`src/rtl/sr_flop_bank.sv`:
```
// N-channel clocked SR storage bank with input qualification, S=R=1 policy, sticky invalid flag and change pulse.
// Optional per-channel invalid-event counters are built when SR_FLOP_BANK_ERR_COUNT_EN is defined.
module sr_flop_bank #(
  parameter int N         = 4,
  parameter int FILT      = 2,
  parameter int BOTH_MODE = 0,
  parameter bit INIT      = 1'b0
) (
  input  logic             clk,
  input  logic             rst_n,
  input  logic [N-1:0]     set,
  input  logic [N-1:0]     reset,
  input  logic [N-1:0]     clr_err,
  output logic [N-1:0]     q,
  output logic [N-1:0]     qb,
  output logic [N-1:0]     chg,
  output logic [N-1:0]     invalid,
  output logic [8*N-1:0]   err_cnt
);

  typedef enum logic [1:0] {
    BOTH_HOLD   = 2'd0,
    BOTH_SET    = 2'd1,
    BOTH_RESET  = 2'd2,
    BOTH_TOGGLE = 2'd3
  } both_e;

  localparam both_e      MODE    = both_e'(BOTH_MODE[1:0]);
  localparam logic [3:0] CNT_MAX = 4'(FILT - 1);

  logic [N-1:0] s_d, r_d;
  logic [N-1:0] seen;        // current stable run has already qualified once
  logic [N-1:0] pair_chg, qual, first11;
  logic [N-1:0] q_next, inv_next;
  logic [3:0]   cnt [N];

  // NOTE: every combinational output gets a default before any branch, so no latch is inferred.
  always_comb begin
    pair_chg = '0;
    qual     = '0;
    first11  = '0;
    q_next   = q;
    inv_next = invalid;
    for (int i = 0; i < N; i++) begin
      pair_chg[i] = (set[i] != s_d[i]) || (reset[i] != r_d[i]);
      qual[i]     = !pair_chg[i] && (cnt[i] == CNT_MAX);
      first11[i]  = qual[i] && !seen[i] && s_d[i] && r_d[i];
      if (qual[i]) begin
        case ({s_d[i], r_d[i]})
          2'b10: q_next[i] = 1'b1;
          2'b01: q_next[i] = 1'b0;
          2'b11: begin
            case (MODE)
              BOTH_SET:    q_next[i] = 1'b1;
              BOTH_RESET:  q_next[i] = 1'b0;
              BOTH_TOGGLE: if (!seen[i]) q_next[i] = ~q[i];
              default:     ;
            endcase
          end
          default: ;
        endcase
      end
      // A fresh S=R=1 qualification beats a same-edge clear.
      if (first11[i])      inv_next[i] = 1'b1;
      else if (clr_err[i]) inv_next[i] = 1'b0;
    end
  end

  // NOTE: state is updated with non-blocking assignments so every flop samples pre-edge values.
  always_ff @(posedge clk or negedge rst_n) begin
    if (!rst_n) begin
      s_d     <= '0;
      r_d     <= '0;
      seen    <= '0;
      q       <= {N{INIT}};
      chg     <= '0;
      invalid <= '0;
      // NOTE: the counter array is only N nibbles, so it is reset like any other state.
      for (int i = 0; i < N; i++) cnt[i] <= '0;
    end else begin
      s_d     <= set;
      r_d     <= reset;
      q       <= q_next;
      chg     <= q_next ^ q;
      invalid <= inv_next;
      for (int i = 0; i < N; i++) begin
        if (pair_chg[i]) begin
          cnt[i]  <= '0;
          seen[i] <= 1'b0;
        end else begin
          if (cnt[i] != CNT_MAX) cnt[i] <= cnt[i] + 4'd1;
          if (qual[i]) seen[i] <= 1'b1;
        end
      end
    end
  end

  assign qb = ~q;

`ifdef SR_FLOP_BANK_ERR_COUNT_EN
  logic [7:0] ecnt [N];

  always_ff @(posedge clk or negedge rst_n) begin
    if (!rst_n) begin
      for (int i = 0; i < N; i++) ecnt[i] <= '0;
    end else begin
      for (int i = 0; i < N; i++) begin
        if (first11[i]) begin
          if (clr_err[i])             ecnt[i] <= 8'd1;
          else if (ecnt[i] != 8'hFF)  ecnt[i] <= ecnt[i] + 8'd1;
        end else if (clr_err[i]) begin
          ecnt[i] <= '0;
        end
      end
    end
  end

  always_comb begin
    err_cnt = '0;
    for (int i = 0; i < N; i++) err_cnt[8*i +: 8] = ecnt[i];
  end
`else
  assign err_cnt = '0;
`endif

endmodule
```
`config.mk`:
```
export PLATFORM = ihp-sg13g2
export DESIGN_NAME = sr_flop_bank
export DESIGN_NICKNAME = d
export VERILOG_FILES = /design/src/rtl/sr_flop_bank.sv
export SDC_FILE = /design/constraint.sdc
export NUM_CORES = 1
export LEC_CHECK = 0
export ABC_AREA = 1
export BUFFER_PORTS_ARGS = -buffer_cell sg13g2_buf_1
export CAP_MARGIN = 20
export CORE_MARGIN = 25
export CORE_UTILIZATION = 42
export DETAILED_ROUTE_END_ITERATION = 6
export PLACE_DENSITY = 0.71
export SYNTH_ARGS = -nofsm -noshare
export SYNTH_HDL_FRONTEND = slang
export SYNTH_SLANG_ARGS = --single-unit
```
`constraint.sdc`:
```
create_clock -name clk -period 0.8 [get_ports clk]
set_input_delay 0.12 -clock clk [delete_from_list [all_inputs] [get_ports clk]]
set_output_delay 0.12 -clock clk [all_outputs]
set_load 0.02 [all_outputs]
```
==> Word-level counts from Yosys, hierarchy flattened <==
Cells that the tools add are included.
Widths: inputs -> output; s select.
{ "totals": {"regBits": 40, "out_inout_bits": 48} }
{ "classes": {"add_sub_neg": 4, "eq_ne": 24, "mux": 32, "bitwise_logic": 2, "reduce_logical": 40} }
{ "ops": {"columns": ["op", "count"], "rows": [
  ["$mux 4", 8],
  ["$reduce_bool 2->1", 12],
  ["$mux 1", 20],
  ["$add 4x1->4 const B", 4],
  ["$eq 4x1->1 const B", 4],
  ["$logic_and 1x1->1", 16],
  ["$ne 4x1->1 const B", 4],
  ["$eq 2x1->1 const B", 4],
  ["$eq 2x2->1 const B", 4],
  ["$logic_not 1->1", 8],
  ["$ne 1x1->1", 8],
  ["$pmux 1 s2", 4],
  ["$logic_or 1x1->1", 4],
  ["$not 4->4", 1],
  ["$xor 4x4->4", 1]
]} }

==> Logic depth before layout (Yosys ltp) <==
Gate-level depths: netlist (run 1).
{ "depth": {"depth_word": 8, "ltp_mapped": 6, "ltp_nobuf": 6} }

==> Worst setup path before layout (run 1) <==
Ideal clock, no wire load.
{ "synth_timing": {"path_kind": "register to register", "start": "reg s_d[3]", "end": "reg q[3]", "t_arrival_ps": 685, "slack_ps": -7, "path_stages_with_launch": 7, "path_buffers": 0, "cell_sequence": "dfrbpq_1 xnor2_1 nand2_2 nor2_2 inv_2 o21ai_1 nand2_1"} }
{ "synth_via": {"elab_chain_len": 5} }
{ "synth_rtl": {"columns": ["item", "line_no", "text"], "rows": [
  ["from (decl)", "31", "logic [N-1:0] s_d, r_d;"],
  ["from (signal assigned)", "81", "s_d <= set;"],
  ["branches (longest 4 deep; another with $eq 2x1->1)", null, null],
  ["$mux 1 *", "48", "if (qual[i]) begin"],
  ["via q_next[3]", "34", "logic [N-1:0] q_next, inv_next;"],
  ["to (signal assigned)", "75", "q <= {N{INIT}};"],
  ["to (signal assigned)", "83", "q <= q_next;"],
  ["to (decl)", "14", "output logic [N-1:0] q,"]
]} }
Mark *: on every way through the listed nets, which the timed path passes.
A chain may end at the register's enable or synchronous reset.

==> Final worst setup path (run 1) <==
{ "layout_timing": {"start": "reg cnt[10] (netlist name)", "end": "reg chg[1]"} }
{ "layout_via": {"elab_chain_len": 4} }
{ "layout_rtl": {"columns": ["item", "line_no", "text"], "rows": [
  ["from (decl)", "35", "logic [3:0] cnt [N];"],
  ["from (signal, indexed assignment)", "88", "cnt[i] <= '0;"],
  ["$eq 4x1->1", "46", "qual[i] = !pair_chg[i] && (cnt[i] == CNT_MAX);"],
  ["$logic_and 1x1->1", "46", null],
  ["$mux 1", "48", null],
  ["$xor 4x4->4", "84", "chg <= q_next ^ q;"],
  ["to (signal assigned)", "84", null],
  ["to (decl)", "16", "output logic [N-1:0] chg,"]
]} }
No other way between the ends.

==> results.cfg, run 1 <==
[worst_setup_path]
start_kind = register
r2r-start = cnt[10]
critPathSlowestCell = dfrbpq_2
setup.worst_path.end_class = register
worstSetupPathType = reg2reg
critPathLaunch = cnt[10]
crit_family = simple AND/OR/NAND/NOR gates
cpPeakStageDelay_ns = 0.20
cp_max_fo = 4
path_buf_inv = 1
cp.required_ns = 0.90
crit_chain = inv_2, nand2_2, nor2_2, nor2b_2, nand3_1, a21oi_1
cp_data_arrival_time_ns = 0.93

[finish]
drive_gt1_frac = 0.1809
final_common_cell = buf_1
n_antenna_cell = 0
area.growth.synth_to_final_pct = 28.35
final_cell_mix = buf_1 (71), tielo (32), dfrbpq_1 (28)
final_area_sq_um = 4280
finalCoreUtilization = 0.5574
nNetsFinal = 302

[clock_network]
tritoncts = done
cts-root-buf = buf_4
clockBufferDepth = 2
htreeDepth = 3
clk_latency_ns = 0.23
cts_made_buffers = 9
clk_pin_slew_worst_paths_ns = 0.05
cts.sinks = 40

[yosys]
synth_top_area_frac = 0.5876
yosysWarnings = 1
syn_area_sq_um = 3335
seq_area_frac_synth = 0.5876
netlist_instances = 198
yosys.area.top_type = dfrbpq_1
ys_top_cells_by_area = dfrbpq_1 (59%), buf_1 (7.0%), xnor2_1 (6.1%)
synth_cell_types = 21
syn_area_per_cell_sq_um = 16.84
synth-seq-cells = 40

[timing]
finalSetupViolations = 9
hold_ws_ns = 0.03332
skew_ns = 0.002763
slew_viol_final = 0
rsz0062_at_grt = yes
drv_fanout = 0
worst_pin_slew_ns = 0.1568
layout_min_cycle_time_ns = 0.8312
finalWorstSetupSlack_ns = -0.03124
max_freq_ghz = 1.203
max_slew_margin = 0.9375
min_period_over_period = 1.039
finalHoldViolCount = 0

[detailed_routing]
drt-wirelength-per-cell_um = 20.18
drt_wl_total_mm = 5.914
remaining_drc_errors = 0
ant_nets = 0
viasPerCell = 4.618
drt_iter0_drc = 59
first_pass_iters = 4
dr_total_vias = 1353

[placement]
gp_congestion = 0.5026
dpl.hpwl_mm = 4.581
placed_cell_area_sq_um = 3823
io_buffers = 29

[power]
internal-power_mw = 3.758
p_per_area_nw_per_um2 = 1119
p_sw_frac = 0.2155
vdd_drop_max_v = 0.009853
p_seq_frac = 0.635
power.leakage_nw = 232.8
switchingPower_mw = 1.032
clkPwrFrac = 0.206
share_comb_of_total_power = 0.159

[min_path]
min_from = clr_err[1]
min_path_type = in2reg

[flow_run]
drv_cap = 0

[die]
start_util = 0.4343
boundaryPins = 62
num_rows = 23
coreArea_sq_um = 7679
die_area_sq_um = 19350
die_h_um = 139.1
die_x_um = 139.1
tap-cell-count = 0

[global_routing]
first_global_vias = 1371
track_usage = 0.04265
grt_antenna_before_repair = 0
grt_max_degree = 9
grt_overflow = 0
grt_pass1_wl_mm = 8.884

[run_status]
violations = setup timing
run_status = finished with violations
## worst paths after layout
path | to | slack [ns] | cells after the start
min in group asynchronous | cnt[12] | 0.23 | 2
max in group asynchronous | chg[3] | 0.37 | 3
worst max register to register | chg[1] | -0.03 | 6
worst min-delay path | invalid[1] | 0.03 | 2
worst min register to register | invalid[2] | 0.29 | 2
worst max-delay path | chg[1] | -0.03 | 6
## what timing repair did
action                                 CTS  global route
pin swaps                                7            14
endpoints found under the hold margin    7             1
hold buffers                             7             1
gates resized for setup                 13            12
setup endpoints to repair               13            21
setup buffers                            3             8
## metrics by stage
stage	setup slack [ns]	power [mW]	TNS [ns]	std cells
3_5_place_dp	-0.02819	3.779	-0.1084	259
2_1_floorplan	0.01055	3.519	0	229
3_3_place_gp	0.001141	3.767	0	259
6_report	-0.03124	4.790	-0.1271	293
4_1_cts	-0.02870	4.801	-0.1128	285
5_1_grt	-0.09176	4.997	-0.9461	293
## layout make-up
class,count,area (sq um)
clock buffers,16,181.4
fillers,432,3398
inverters,23,134.3
multi-input cells,102,1054
flip-flops and latches,40,1981
tie cells,32,232.2
repair buffers,80,696.7
## power by group through the flow
stage	clock (mW)	combinational (mW)	sequential [mW]
5_1_grt	1.09	0.844	3.06
3_3_place_gp	0	0.696	3.07
6_report	0.988	0.759	3.04
2_1_floorplan	0	0.357	3.16
4_1_cts	1.01	0.742	3.05
3_5_place_dp	0	0.707	3.07
## routing by layer
| metal | track usage | routed length [um] | vias up |
|---|---|---|---|
| Metal5 | 0 | 0 | - |
| Metal4 | 0 | 29 | 0 |
| Metal3 | 0.05973 | 2387 | 5 |
| Metal2 | 0.1176 | 3497 | 561 |
| Metal1 | - | - | 787 |
## cells in the mapped netlist
cell / n
inv_2: 2
inv_1: 21
nor2_2: 3
nor2_1: 12
a21o_1: 1
nor2b_2: 2
nand4_1: 7
nand2b_1: 8
buf_1: 32
nand2_2: 3
tielo: 1
nor3_1: 4
nand3_1: 7
o21ai_1: 5
a21oi_1: 13
nand3b_1: 2
or2_1: 1
dfrbpq_1: 40
xnor2_1: 14
nand2_1: 16
and3_1: 4
## logic make-up (layout without fill, tap and decap cells)
kind of cell / after synthesis / in the layout / share of synthesized area
and+or+nand+nor: 69 / 69 / 0.1882
buffers and inverters: 55 / 119 / 0.1083
DFF: 40 / 40 / 0.5876
AOI/OAI and AO/OA: 19 / 19 / 0.05277
xor gates and xnor gates: 14 / 14 / 0.06094
other: 1 / 32 / 0.002176
## state kept, by name, summed over array words and instances (netlist names)
name / count
r_d: 4
cnt: 16
s_d: 4
chg: 4
invalid: 4
q: 4
seen: 4
Note: power is estimated with default switching activity, not from simulation.
==> run 2: changes to the inputs <==
BUFFER_PORTS_ARGS = -buffer_cell sg13g2_buf_2   (was -buffer_cell sg13g2_buf_1)
PLACE_DENSITY = 0.82   (was 0.71)
==> run 2 against run 1 <==
The run still ends with setup timing unresolved; first-iteration DRC count is 97% higher; non-clock buffer count stayed put; routed wire length is 5.0% higher; critical path depth stayed put; hold slack better by 0.0096 ns; register-to-register slack hardly changed; fmax hardly changed; combinational power is 9.7% higher; worst setup slack hardly changed; cell area is 2.0% higher; utilization is 1.1 points higher; largest power group unchanged.
==> results.cfg, run 2 (same netlist as run 1, synthesis figures left out) <==
[power]
p_sw_frac = 0.2103
internal-power_mw = 3.808
power.leakage_nw = 233.2
clkPwrFrac = 0.194
share_comb_of_total_power = 0.173
switchingPower_mw = 1.014
p_seq_frac = 0.633
p_per_area_nw_per_um2 = 1104
vdd_drop_max_v = 0.006536

[worst_setup_path]
cp.required_ns = 0.90
r2r_cells = 6
cp_data_arrival_time_ns = 0.93
start_kind = register
crit_chain = inv_2, nand2_2, nor2_2, nor2b_2, nand3_1, a21oi_1
cpPeakStageDelay_ns = 0.19
critPathLaunch = cnt[13]
r2r-start = cnt[13]
setup.worst_path.end_class = register
crit_cells = 6
worstSetupPathType = reg2reg
crit_path_end = chg[0]
cp_max_fo = 4
path_buf_inv = 1
crit_family = simple AND/OR/NAND/NOR gates
ff2ff_setup_slack_ns = -0.03
critPathSlowestCell = dfrbpq_2
r2r-end = chg[0]

[die]
num_rows = 23
start_util = 0.4343
die_x_um = 139.1
die_area_sq_um = 19350
die_h_um = 139.1
boundaryPins = 62
tap-cell-count = 0
coreArea_sq_um = 7679

[finish]
instances_no_fill = 292
area.growth.synth_to_final_pct = 30.96
final_common_cell = buf_1
fillers = 410
final_area_sq_um = 4367
nNetsFinal = 302
final_cell_mix = buf_1 (42), buf_2 (33), tielo (32)
seqCellArea_sq_um = 1983
multi_input_area_sq_um = 1070
largest_reg_flops = 16
drive_gt1_frac = 0.3048
regMostFlops = cnt
n_antenna_cell = 0

[flow_run]
drv_cap = 0

[detailed_routing]
dr_total_vias = 1324
metal2_length_mm = 3.721
drt_wl_total_mm = 6.208
dr_wl_metal3_mm = 2.413
ant_nets = 0
drt_iter0_drc = 116
wl_metal4_um = 73
viasPerCell = 4.534
drt-wirelength-per-cell_um = 21.26
remaining_drc_errors = 0
first_pass_iters = 4

[placement]
dp.cells = 256
placed_cell_area_sq_um = 3868
dpl.hpwl_mm = 4.934
gp_congestion = 0.5373
dp_slack_ns = -0.04351
io_buffers = 29

[timing]
max_slew_margin = 0.9478
slew_viol_final = 0
finalHoldViolCount = 0
skew_ns = 0.004998
worst_pin_slew_ns = 0.1308
finalSetupViolations = 5
min_period_over_period = 1.039
rsz0062_at_grt = yes
max_freq_ghz = 1.203
hold_ws_ns = 0.04288
finalWorstSetupSlack_ns = -0.03139
layout_min_cycle_time_ns = 0.8314
drv_fanout = 0

[clock_network]
cts_made_buffers = 9
cts-root-buf = buf_4
clockBufferDepth = 2
cts.sinks = 40
tritoncts = done
clk_latency_ns = 0.22
clk_pin_slew_worst_paths_ns = 0.04
htreeDepth = 3

[min_path]
min_path_type = in2reg

[global_routing]
grt_overflow = 0
grt_antenna_before_repair = 0
grt_max_degree = 9
first_global_vias = 1418
grt_pass1_wl_mm = 9.266
track_usage = 0.04445

[run_status]
run_status = finished with violations
violations = setup timing
[run 2: changes by cell type in the layout (fill, tap and decap cells not counted), sizes merged]
cell / previous run / this run
buf: 88 / 87
[run 2: worst min-delay path by stage]
| stage | startpoint | endpoint | cells past startpoint |
|---|---|---|---|
| 6_report | clr_err[1] | invalid[1] | 2 |
| 5_1_grt | clr_err[1] | invalid[1] | 2 |
| 4_1_cts | clr_err[1] | invalid[1] | 2 |
| 3_5_place_dp | reset[2] | r_d[2] | 1 |
| 3_3_place_gp | set[2] | s_d[2] | 1 |
| 2_1_floorplan | reset[2] | r_d[2] | 0 |
[run 2: stage by stage]
| step | power [mW] | utilization | setup TNS (ns) |
|---|---|---|---|
| after global routing | 5.047 | 0.5688 | -0.8490 |
| after CTS | 4.835 | 0.5588 | -0.02824 |
| after global placement | 3.820 | 0.5038 | 0 |
| after detailed placement | 3.846 | 0.5038 | -0.1360 |
| after floorplan | 3.519 | - | 0 |
| final | 4.822 | 0.5688 | -0.07967 |
[run 2: timing repair]
item,CTS,global route
gates resized for setup,18,15
hold endpoints to repair,8,0
pin swaps,11,15
setup endpoints to repair,10,25
setup buffers,10,6
hold buffers,8,0
[run 2: power groups by stage]
stage                     clock network, mW  logic, mW  registers, mW
after floorplan                           0      0.357           3.16
after global placement                    0      0.748           3.07
after detailed placement                  0      0.768           3.08
after CTS                             0.968      0.816           3.05
after global routing                   1.06      0.923           3.06
final                                 0.935      0.833           3.05
[run 2: cell type report]
type,count,area share
tie cells,32,0.05318
flip-flops and latches,40,0.4541
repair buffers,80,0.1745
clock buffers,15,0.03988
inverters,23,0.03324
multi-input cells,102,0.2451
[run 2: per-layer routing]
metal   up-vias  track usage  part of all wire
Metal2      520       0.1214              0.60
Metal5        -            0                 0
Metal3       11      0.06318              0.39
Metal4        0            0             0.012
Metal1      793            -                 -
[run 2: worst reg2reg max path, stage delays in order, from the launching register on]
cell and delay, ns:
dfrbpq_2 0.19, inv_2 0.03, nand2_2 0.06, nor2_2 0.07, nor2b_2 0.15, nand3_1 0.11
a21oi_1 0.09
==> run 3: changes to the inputs <==
CORE_MARGIN = 35   (was 25)
REMOVE_ABC_BUFFERS = 1   (was default)
==> run 3 against run 2 <==
The run still ends with setup timing unresolved; count of clock-buffer cells in the layout down 6; routed wire length rose by 5.5%; clock skew is 0.0010 ns lower; clock power is 11% lower; first-iteration DRC count decreased by 53%; global-route usage decreased by 0.99 points; worst setup slack better by 0.015 ns; final cell count is 3.8% lower; cell area fell by 3.2%; sequential share of layout area rose by 1.4 points; combinational power decreased by 2%; via count rose by 2.3%; critical endpoint is now chg[3].
==> results.cfg, run 3 (same netlist as run 1, synthesis figures left out) <==
[run_status]
run_status = finished with violations
violations = setup timing

[global_routing]
grt_max_degree = 9
track_usage = 0.03457
grt_antenna_before_repair = 0
grt_pass1_wl_mm = 9.590
grt_overflow = 0
first_global_vias = 1399

[min_path]
min_to = invalid[1]
hold_depth = 2
min_from = clr_err[1]
min_path_type = in2reg

[placement]
gp_congestion = 0.5297
placed_cell_area_sq_um = 3845
io_buffers = 29
dp_slack_ns = -0.01449
dpl.hpwl_mm = 5.333

[finish]
nNetsFinal = 297
final_area_sq_um = 4229
largest_reg_flops = 16
drive_gt1_frac = 0.2705
seqCellArea_sq_um = 1981
final_common_cell = buf_1
multi_input_area_sq_um = 1041
final_cell_mix = buf_1 (34), tielo (32), buf_2 (31)
finalCoreUtilization = 0.5727
n_antenna_cell = 0
fillers = 396
regMostFlops = cnt
area.growth.synth_to_final_pct = 26.82

[worst_setup_path]
setup.worst_path.end_class = register
worstSetupPathType = reg2reg
r2r_cells = 5
cp_max_fo = 6
crit_chain = nor2_2, nand3b_1, nor2_2, nand4_1, nand2_1
ff2ff_setup_slack_ns = -0.02
r2r-start = cnt[2]
cpPeakStageDelay_ns = 0.20
cp.required_ns = 0.90
path_buf_inv = 0
r2r-end = chg[3]
critPathSlowestCell = dfrbpq_2
crit_top_cell = nor2_2
cp_data_arrival_time_ns = 0.92
start_kind = register
crit_family = simple AND/OR/NAND/NOR gates

[timing]
finalSetupViolations = 6
drv_fanout = 0
slew_viol_final = 0
max_slew_margin = 0.9104
rsz0062_at_grt = yes
layout_min_cycle_time_ns = 0.8168
setup_tns_ns = -0.04201
min_period_over_period = 1.021
worst_pin_slew_ns = 0.2245
skew_ns = 0.003972
finalHoldViolCount = 0
max_freq_ghz = 1.224
finalWorstSetupSlack_ns = -0.01681

[die]
tap-cell-count = 0
die_h_um = 159.1
num_rows = 22
coreArea_sq_um = 7385
die_area_sq_um = 25310
start_util = 0.4516
boundaryPins = 62
die_x_um = 159.1

[detailed_routing]
viasPerCell = 4.822
drt_iter0_drc = 54
remaining_drc_errors = 0
dr_total_vias = 1355
drt-wirelength-per-cell_um = 23.30
drt_wl_total_mm = 6.547
first_pass_iters = 4
ant_nets = 0

[clock_network]
cts-root-buf = buf_4
clk_latency_ns = 0.22
clockBufferDepth = 2
cts.sinks = 40
htreeDepth = 3
clk_pin_slew_worst_paths_ns = 0.04
tritoncts = done
cts_made_buffers = 9

[power]
vdd_drop_max_v = 0.008534
power.total_mw = 4.697
p_per_area_nw_per_um2 = 1111
power.leakage_nw = 220.6

[flow_run]
drv_cap = 0
-- run 3: cell types whose count changed in the layout (fill, tap and decap cells not counted), sizes merged --
cell	change
buf	-11
-- run 3: where the power goes --
group / internal (mW) / switching [mW]
combinational: 0.317 / 0.499
sequential: 2.98 / 0.0680
clock: 0.412 / 0.424
total: 3.71 / 0.991
-- run 3: layout make-up --
type / instances / area share
sequential: 40 / 0.4685
tie: 32 / 0.05491
clock buffer: 9 / 0.03089
inverter: 23 / 0.03260
timing repair buffer: 75 / 0.1669
multi-input combinational: 102 / 0.2462
-- run 3: what timing repair did --
item,CTS,global route
gates resized for setup,10,15
setup buffers,3,5
pin swaps,10,12
hold buffers,8,0
endpoints found under the hold margin,8,0
setup endpoints to repair,11,19
-- run 3: stage by stage --
step	cells	hold WS (ns)
floorplan	197	0.1522
detailed placement	256	0.2230
global placement	256	0.2217
global route	281	0.02186
finish	281	0.03897
CTS	276	0.02634
-- run 3: how the worst max path moves through the flow --
stage | to | start | depth (start not counted)
after floorplan | q[3] | s_d[3] | 6
after global placement | chg[1] | cnt[10] | 6
after detailed placement | chg[1] | cnt[9] | 6
after CTS | chg[2] | cnt[5] | 5
after global routing | chg[3] | cnt[2] | 5
final | chg[3] | cnt[2] | 5
-- run 3: layer usage --
metal	routed length [um]	up-vias	GRT usage
Metal1	-	773	-
Metal2	3334	571	0.07673
Metal3	3128	11	0.06278
Metal4	84	0	0
Metal5	0	-	0
